### src/rtl/fifo_write_arbiter.sv
// Four-requester packet arbiter that feeds one FIFO write port, round-robin between packets.
// Define WARB_STATS_EN to add the saturating pkt_cnt completed-packet counter.
module fifo_write_arbiter #(
  parameter int DSIZE = 8
) (
  input  logic               wclk,
  input  logic               wrst,
  input  logic [3:0]         req,
  input  logic [3:0]         last,
  input  logic [4*DSIZE-1:0] din,
  input  logic               wfull,
  output logic [3:0]         gnt,
  output logic [DSIZE-1:0]   wdata,
  output logic               winc,
  output logic [1:0]         owner,
  output logic               busy
`ifdef WARB_STATS_EN
  ,
  output logic [15:0]        pkt_cnt
`endif
);

  typedef enum logic {
    IDLE = 1'b0,
    LOCK = 1'b1
  } state_t;

  state_t     state_q, state_d;
  logic [1:0] owner_q, owner_d;
  logic [1:0] rr_q, rr_d;
  logic       accept;
  logic       done;
  logic       found;
  logic [1:0] pick;
  logic [1:0] idx;

  // first requester at or after rr_q, wrapping past 3
  always_comb begin
    found = 1'b0;
    pick  = rr_q;
    idx   = rr_q;
    for (int k = 0; k < 4; k++) begin
      idx = rr_q + 2'(k);
      if (!found && req[idx]) begin
        found = 1'b1;
        pick  = idx;
      end
    end
  end

  assign accept = (state_q == LOCK) && req[owner_q] && !wfull;
  assign done   = accept && last[owner_q];

  always_comb begin
    state_d = state_q;
    owner_d = owner_q;
    rr_d    = rr_q;
    unique case (state_q)
      IDLE: begin
        if (found) begin
          owner_d = pick;
          state_d = LOCK;
        end
      end
      LOCK: begin
        if (done) begin
          state_d = IDLE;
          rr_d    = owner_q + 2'd1;
        end
      end
      default: state_d = IDLE;
    endcase
  end

  always_ff @(posedge wclk or posedge wrst) begin
    if (wrst) begin
      state_q <= IDLE;
      owner_q <= 2'd0;
      rr_q    <= 2'd0;
    end else begin
      state_q <= state_d;
      owner_q <= owner_d;
      rr_q    <= rr_d;
    end
  end

  assign winc  = accept;
  assign gnt   = accept ? (4'b0001 << owner_q) : 4'b0000;
  assign wdata = din[owner_q*DSIZE +: DSIZE];
  assign owner = owner_q;
  assign busy  = (state_q == LOCK);

`ifdef WARB_STATS_EN
  logic [15:0] pkt_cnt_q;

  always_ff @(posedge wclk or posedge wrst) begin
    if (wrst) begin
      pkt_cnt_q <= 16'd0;
    end else if (done && (pkt_cnt_q != 16'hFFFF)) begin
      pkt_cnt_q <= pkt_cnt_q + 16'd1;
    end
  end

  assign pkt_cnt = pkt_cnt_q;
`endif

endmodule

### config.mk
export PLATFORM = ihp-sg13g2
export DESIGN_NAME = fifo_write_arbiter
export DESIGN_NICKNAME = d
export VERILOG_FILES = /design/src/rtl/fifo_write_arbiter.sv
export SDC_FILE = /design/constraint.sdc
export NUM_CORES = 1
export LEC_CHECK = 0
export BUFFER_PORTS_ARGS = -buffer_cell sg13g2_buf_2
export CAP_MARGIN = 20
export CORE_AREA = 20 20 83 86
export DETAILED_ROUTE_END_ITERATION = 12
export DIE_AREA = 0 0 103 106
export PLACE_DENSITY_LB_ADDON = 0.3
export SYNTH_ARGS = -nofsm -noshare
export SYNTH_HDL_FRONTEND = slang
export SYNTH_SLANG_ARGS = --single-unit
### constraint.sdc
create_clock -name wclk -period 1.3 [get_ports wclk]
set_input_delay 0.26 -clock wclk [delete_from_list [all_inputs] [get_ports wclk]]
set_output_delay 0.26 -clock wclk [all_outputs]
set_load 0.02 [all_outputs]
==> flow_summary.json, run 1 <==
{
  "outcome": "completed",
  "register_area_um2": 249,
  "ant_nets": 0,
  "yosys.area.top_type": "mux4_1",
  "dieArea_um2": 10900,
  "grt_first_pass_wirelength_um": 5310,
  "path_cells": "buf_2, mux4_1, buf_2",
  "syn_area_per_cell_um2": 17.2,
  "max_stage_delay_ns": 0.25,
  "hold_class": "reg -> reg",
  "rows": 16,
  "synth.area.top_cells": "mux4_1, dfrbpq_1, mux2_1, nor2_1, buf_16",
  "synth_seq_area_share_pct": 22.0,
  "fillers": 246,
  "synthCells": 65,
  "clock.fmax_mhz": 872,
  "grt_max_degree": 9,
  "cts-hold-fix-buffers": 0,
  "criticalPathCategory": "reg -> out",
  "diodes": 0,
  "critPathCapture": "wdata[7]",
  "clock_latency_ns": 0.14,
  "wl_per_cell_um": 28.3,
  "clockRootBuffer": "buf_2",
  "drtIter0Drc": 28,
  "cp_data_required_time_ns": 1.04,
  "ff2ff_setup_slack_ns": 0.29,
  "start_util_pct": 29.6,
  "cp_max_fo": 7,
  "cts-htree-levels": 1,
  "via_per_inst": 5.31,
  "io_pins": 59,
  "synth_nets": 108,
  "critPathSlowestCell": "mux4_1",
  "synth.top_cell.area_share_pct": 30.7,
  "r2r_end": "rr_q[0]",
  "drv_cap": 0,
  "overflow": 0,
  "drv_fanout": 0,
  "metal3_usage_pct": 7.74,
  "grtUsagemetal2_pct": 11.2,
  "crit_path_start": "owner[1]",
  "finalMaxSlewViolations": 0,
  "cts_sinks": 5,
  "ys_ff_latch": 5,
  "cts_buffer_depth": 2,
  "r2r-start": "owner[1]",
  "setup_violations": 0,
  "synth.distinct_cells": 20,
  "grt_setup_unrepaired": "false",
  "dr.pass1.iters": 4,
  "critical-path-top-delay-family": "buffers and inverters",
  "core-area_um2": 3770,
  "max-vdd-ir-drop_mv": 3.46,
  "worstSetupPathDepth": 3,
  "hpwl_um": 3200,
  "fin_tns_setup_ns": 0,
  "period_minus_slack_ns": 1.15,
  "synthFlopType": "dfrbpq_1",
  "fin_crit_sh_pct": 88.2,
  "grt.busiest_layer": "Metal2",
  "cpMostUsedCell": "buf_2",
  "gp_congestion": 0.614,
  "grt_usage_pct": 4.60,
  "crit_arrival_ns": 0.89,
  "p_leak_nw": 142,
  "dieWidth_um": 103,
  "cts_tree": "done",
  "skew_ns": 0.00356,
  "grtUsagemetal4_pct": 0,
  "routed_wl_um": 3600,
  "clkTransAtPathRegs_ns": 0.04,
  "slew_headroom_pct": 91.6,
  "grt_pass1_vias": 783,
  "synth_warnings": 1,
  "area_growth_pct": 49.1,
  "worst_pin_slew_ns": 0.211,
  "multiInputGateArea_um2": 758,
  "end_kind": "output port",
  "worstRegToRegCells": 4,
  "dieHeight_um": 106,
  "post_dp_cell_area_um2": 1630,
  "grt_antenna_before_repair": 0,
  "taps": 0,
  "drive_gt1_share_pct": 53.5,
  "hold_violations": 0,
  "cts_buffers": 3,
  "design_area_um2": 1660,
  "drc": 0,
  "power_density_nw_per_um2": 855,
  "crit_buf_inv": 2,
  "synth_area_um2": 1120,
  "place.port_buffers": 58,
  "nNetsFinal": 171,
  "cp-start-kind": "flop",
  "vias": 675
}
[through the flow]
step	cells	worst slack (ns)	hold WS [ns]	utilization (%)	power, mW
after floorplan	65	0.194	0.327	-	1.08
after global placement	123	0.235	0.322	43.1	1.33
after detailed placement	123	0.228	0.331	43.1	1.34
after CTS	127	0.0679	0.342	44.0	1.43
after global routing	127	0.0609	0.372	44.1	1.51
final	127	0.153	0.337	44.1	1.42
[repair_timing]
action	4_1_cts	5_1_grt
gates resized for setup	0	2
setup buffers	0	0
setup endpoints to repair	0	1
[synthesized netlist by cell type (2+ instances only)]
cell type  count
mux4_1         9
inv_1          8
nand3_1        3
mux2_1         6
nor4_1         2
nand2_1        4
dfrbpq_1       5
a22oi_1        2
nand2_2        2
buf_1          2
o21ai_1        4
nor2_1         7
nand2b_1       3
a21oi_1        2
[cells by family (layout without fill, tap and decap cells)]
logic type | count (synthesis) | after routing | share of synthesized area (%)
AOI/OAI and AO/OA | 9 | 9 | 8.12
xor gates and xnor gates | 1 | 1 | 1.30
buffers and inverters | 12 | 74 | 10.1
DFF | 5 | 5 | 22.0
muxes | 15 | 15 | 40.5
and+or+nand+nor | 23 | 23 | 18.1
[how the worst min path moves through the flow]
stage	startpoint	to	slack [ns]	cells after the start
global route	busy	busy	0.37	2
floorplan	rr_q[0]	rr_q[0]	0.33	1
detailed placement	busy	busy	0.33	2
CTS	busy	busy	0.34	2
finish	busy	busy	0.34	2
global placement	busy	busy	0.32	2
[per-layer routing]
metal | wire length, um | vias up
Metal3 | 1740 | 4
Metal5 | 0 | -
Metal4 | 10 | 0
Metal2 | 1850 | 296
Metal1 | - | 375
[flip-flops by register name (all words and copies together), names as in the netlist]
register  cells
owner         2
rr_q          2
busy          1
[power by group]
| group | internal (mW) | switching (mW) |
|---|---|---|
| registers | 0.312 | 0.0755 |
| clock network | 0.0475 | 0.0367 |
| logic | 0.544 | 0.407 |
[final cells by class]
cell class / count / area share, %
Clock buffer: 3 / 1.64
Clock inverter: 1 / 0.327
Sequential cell: 5 / 14.9
Multi-Input combinational cell: 48 / 45.6
Inverter: 8 / 2.62
Timing Repair Buffer: 62 / 34.9
[worst reg2reg max path: stages (launching register included)]
cell	delay (ns)
dfrbpq_2	0.23
buf_2	0.16
mux4_1	0.27
nand2_2	0.06
mux2_1	0.16
[placed cells by master, fill, tap and decap left out]
master / n
a21oi_1: 2
a221oi_1: 1
a22oi_1: 2
and4_1: 1
buf_1: 1
buf_2: 62
buf_4: 1
buf_8: 1
dfrbpq_1: 3
dfrbpq_2: 2
inv_1: 9
mux2_1: 6
mux4_1: 9
nand2_1: 4
nand2_2: 2
nand2b_1: 3
nand3_1: 3
nor2_1: 7
nor2b_1: 1
nor4_1: 2
o21ai_1: 4
xor2_1: 1
Note: power is estimated with default switching activity, not from simulation.
==> run 2, diff against run 1 <==
- PLACE_DENSITY: unset -> 0.58
- PLACE_DENSITY_LB_ADDON: 0.3 -> unset
==> flow_summary.json, run 2 (same netlist as run 1, synthesis figures left out) <==
{
  "core-area_um2": 3770,
  "place.port_buffers": 58,
  "setup_violations": 0,
  "dieHeight_um": 106,
  "criticalPathCategory": "reg -> out",
  "end_kind": "output port",
  "fin_crit_sh_pct": 90.9,
  "metal2_length_um": 1830,
  "drv_cap": 0,
  "gp_congestion": 0.623,
  "dp_slack_ns": 0.190,
  "dr.pass1.iters": 4,
  "final_util_pct": 44.5,
  "clock_latency_ns": 0.14,
  "grt_setup_unrepaired": "false",
  "start_util_pct": 29.6,
  "wl_metal3_um": 2010,
  "skew_ns": 0.000155,
  "hpwl_um": 3440,
  "dp.cells": 124,
  "area_growth_pct": 50.4,
  "max-vdd-ir-drop_mv": 2.70,
  "final_cell_mix": "buf_2, inv_1, mux4_1",
  "finalMaxSlewViolations": 0,
  "worst_pin_slew_ns": 0.199,
  "min_path_cells": 2,
  "r2r-start": "owner[1]",
  "cts_sinks": 5,
  "wl_per_cell_um": 30.0,
  "period_minus_slack_ns": 1.18,
  "grt_pass1_vias": 806,
  "cts-hold-fix-buffers": 0,
  "cp_data_required_time_ns": 1.04,
  "dieWidth_um": 103,
  "p_total_mw": 1.45,
  "final_cells": 128,
  "design_area_um2": 1680,
  "drtIter0Drc": 29,
  "grt_usage_pct": 4.96,
  "clkTransAtPathRegs_ns": 0.04,
  "fin_ws_ns": 0.119,
  "max_stage_delay_ns": 0.25,
  "dieArea_um2": 10900,
  "crit_arrival_ns": 0.92,
  "cts_setup_buffers": 0,
  "path_cells": "buf_8, buf_8, mux4_1, buf_2",
  "drive_gt1_share_pct": 52.3,
  "grt_first_pass_wirelength_um": 5720,
  "hold_violations": 0,
  "ff2ff_setup_slack_ns": 0.35,
  "cts-htree-levels": 1,
  "post_dp_cell_area_um2": 1640,
  "grt_antenna_before_repair": 0,
  "vias": 686,
  "taps": 0,
  "clockRootBuffer": "buf_2",
  "slew_headroom_pct": 92.1,
  "critPathCapture": "wdata[5]",
  "cp_max_fo": 8,
  "rows": 16,
  "cp-start-kind": "flop",
  "crit_path_start": "owner[1]",
  "cts_buffers": 3,
  "grt_max_degree": 9,
  "cts_buffer_depth": 2,
  "clock.fmax_mhz": 847,
  "cpMostUsedCell": "buf_8",
  "fillers": 244,
  "drc": 0,
  "drv_fanout": 0,
  "p_leak_nw": 140,
  "cts_tree": "done",
  "outcome": "completed",
  "fin_tns_setup_ns": 0,
  "diodes": 0,
  "routed_wl_um": 3840,
  "power_density_nw_per_um2": 862,
  "worstRegToRegCells": 4,
  "r2r_end": "rr_q[1]",
  "wl_metal4_um": 5,
  "io_pins": 59,
  "nNetsFinal": 172,
  "holdWs_ns": 0.329,
  "hold_class": "reg -> reg",
  "via_per_inst": 5.36,
  "ant_nets": 0,
  "final_common_cell": "buf_2",
  "overflow": 0,
  "cts_resized": 0,
  "critPathSlowestCell": "dfrbpq_2"
}
-- run 2: changes by cell type in the layout (fill, tap and decap cells not counted), sizes merged --
cell,previous run,this run
buf,65,66
-- run 2: worst max-delay path, delay by kind of cell, from the launching register on --
family                 cells  cell delay, ns
buffers and inverters      3            0.32
DFF                        1            0.25
muxes                      1            0.22
-- run 2: final cells by class --
class,count,area [um^2],share of cell area (%)
Clock inverter,1,5.44,0.324
Multi-Input combinational cell,48,758,45.2
Timing Repair Buffer,63,597,35.6
Sequential cell,5,247,14.7
Inverter,8,43.5,2.59
Clock buffer,3,27.2,1.62
-- run 2: per-layer routing --
layer   part of all wire [%]  up-vias  GRT usage (%)
Metal3                    52        4           9.08
Metal1                     -      377              -
Metal5                     0        -              0
Metal2                    48      305           11.0
Metal4                  0.13        0              0
-- run 2: report_power, final --
group	switching [mW]	total [mW]	internal (mW)
Sequential	0.0658	0.375	0.309
Combinational	0.426	0.985	0.559
Clock	0.0397	0.0874	0.0475
Total	0.532	1.45	0.915
-- run 2: worst min-delay path by stage --
stage,from,end
finish,busy,busy
global route,busy,busy
CTS,busy,busy
detailed placement,busy,busy
global placement,busy,busy
floorplan,rr_q[0],rr_q[0]
==> run 3, diff against run 2 <==
- PLACE_DENSITY: 0.58 -> 0.61
- clock period: 1.3 -> 1.02 ns (I/O delays scaled with it)
==> flow_summary.json, run 3 (same netlist as run 1, synthesis figures left out) <==
{
  "outcome": "finished, violations left",
  "violations": "negative setup slack",
  "via_per_inst": 5.32,
  "skew_ns": 0.000610,
  "core-area_um2": 3770,
  "grt_first_pass_wirelength_um": 5630,
  "grt_pass1_vias": 811,
  "top_layer": "Metal4",
  "cp-start-kind": "flop",
  "r2r_end": "rr_q[1]",
  "fin_tns_setup_ns": -0.189,
  "cts-htree-levels": 1,
  "design_area_um2": 1800,
  "final_common_cell": "buf_2",
  "taps": 0,
  "cts_buffers": 3,
  "drc": 0,
  "fin_ws_ns": -0.0392,
  "final_cell_mix": "buf_2, inv_1, mux4_1",
  "grt_antenna_before_repair": 0,
  "finalMaxSlewViolations": 0,
  "period_minus_slack_ns": 1.06,
  "cpMostUsedCell": "buf_8",
  "ff2ff_setup_slack_ns": 0.02,
  "clock.fmax_mhz": 944,
  "grt_setup_unrepaired": "true",
  "critical-path-top-delay-family": "buffers and inverters",
  "nNetsFinal": 179,
  "clock_latency_ns": 0.14,
  "dr.pass1.iters": 4,
  "worst_pin_slew_ns": 0.271,
  "wl_metal3_um": 2020,
  "overflow": 0,
  "critPathSlowestCell": "mux4_1",
  "fin_crit_sh_pct": 104,
  "diodes": 0,
  "worstSetupPathDepth": 4,
  "grt_max_degree": 9,
  "drive_gt1_share_pct": 52.6,
  "cts_sinks": 5,
  "drv_fanout": 0,
  "io_pins": 59,
  "post_dp_cell_area_um2": 1630,
  "path_cells": "buf_8, buf_16, mux4_1, buf_8",
  "setup_violations": 11,
  "ant_nets": 0,
  "wl_per_cell_um": 28.9,
  "crit_buf_inv": 3,
  "worstRegToRegCells": 5,
  "p_leak_nw": 136,
  "vias": 718,
  "cp_max_fo": 8,
  "max_stage_delay_ns": 0.24,
  "metal2_length_um": 1880,
  "dieArea_um2": 10900,
  "start_util_pct": 29.6,
  "dieHeight_um": 106,
  "hold_class": "in -> async",
  "r2r-start": "owner[1]",
  "max-vdd-ir-drop_mv": 5.49,
  "dieWidth_um": 103,
  "routed_wl_um": 3900,
  "clkTransAtPathRegs_ns": 0.04,
  "hpwl_um": 3300,
  "drv_cap": 0,
  "end_kind": "output port",
  "area_growth_pct": 61.6,
  "grt_usage_pct": 4.93,
  "cts_buffer_depth": 2,
  "wl_metal4_um": 10,
  "rows": 16,
  "place.port_buffers": 58,
  "cts-hold-fix-buffers": 0,
  "cp_data_required_time_ns": 0.82,
  "clockRootBuffer": "buf_2",
  "gp_congestion": 0.643,
  "slew_headroom_pct": 89.2,
  "criticalPathCategory": "reg -> out",
  "drtIter0Drc": 19,
  "hold_violations": 0,
  "crit_arrival_ns": 0.86,
  "power_density_nw_per_um2": 1130,
  "cts_tree": "done"
}
-- run 3: changes by cell type in the layout (fill, tap and decap cells not counted), sizes merged --
cell  before  now
buf       66   73
-- run 3: worst max path at each step --
stage / startpoint / to / slack, ns
3_3_place_gp: req[2] / gnt[0] / 0.06
3_5_place_dp: owner[1] / wdata[6] / 0.04
5_1_grt: owner[1] / gnt[0] / -0.11
4_1_cts: owner[1] / gnt[3] / -0.04
6_report: owner[1] / wdata[6] / -0.04
2_1_floorplan: owner[1] / rr_q[1] / 0.04
-- run 3: repair_timing --
action	in CTS	in global routing
gates cloned	0	0
pin swaps	2	2
resized for setup	4	4
setup endpoints to repair	13	13
hold endpoints to repair	0	0
setup buffers	3	3
-- run 3: worst reg2reg max path: stages (launching register included) --
cell	delay, ns
dfrbpq_2	0.21
buf_8	0.09
buf_1	0.10
mux4_1	0.27
nand2_2	0.06
mux2_1	0.16
-- run 3: per-layer routing --
layer | up-vias | global-route usage [%]
Metal5 | - | 0
Metal4 | 0 | 0
Metal3 | 4 | 8.92
Metal2 | 323 | 11.1
Metal1 | 391 | -
-- run 3: report_power, final --
| part | total [mW] | internal, mW | switching, mW |
|---|---|---|---|
| sequential | 0.473 | 0.397 | 0.0763 |
| combinational | 1.46 | 0.862 | 0.600 |
| clock | 0.109 | 0.0605 | 0.0482 |
-- run 3: stage by stage --
stage | worst slack (ns) | instances | util [%] | power [mW] | hold slack (ns)
after floorplan | 0.0384 | 65 | - | 1.39 | 0.327
after global placement | 0.0605 | 125 | 43.3 | 1.69 | 0.352
final | -0.0392 | 135 | 47.8 | 2.04 | 0.357
after global routing | -0.112 | 135 | 47.8 | 2.16 | 0.359
after detailed placement | 0.0391 | 125 | 43.3 | 1.71 | 0.357
after CTS | -0.0432 | 132 | 45.7 | 1.92 | 0.327
-- run 3: final cells by class --
class	instances	area, um^2
clock buffers	3	27.2
fillers	236	1970
inverters	8	43.5
multi-input cells	48	762
clock inverters	1	5.44
flip-flops and latches	5	249
repair buffers	70	717
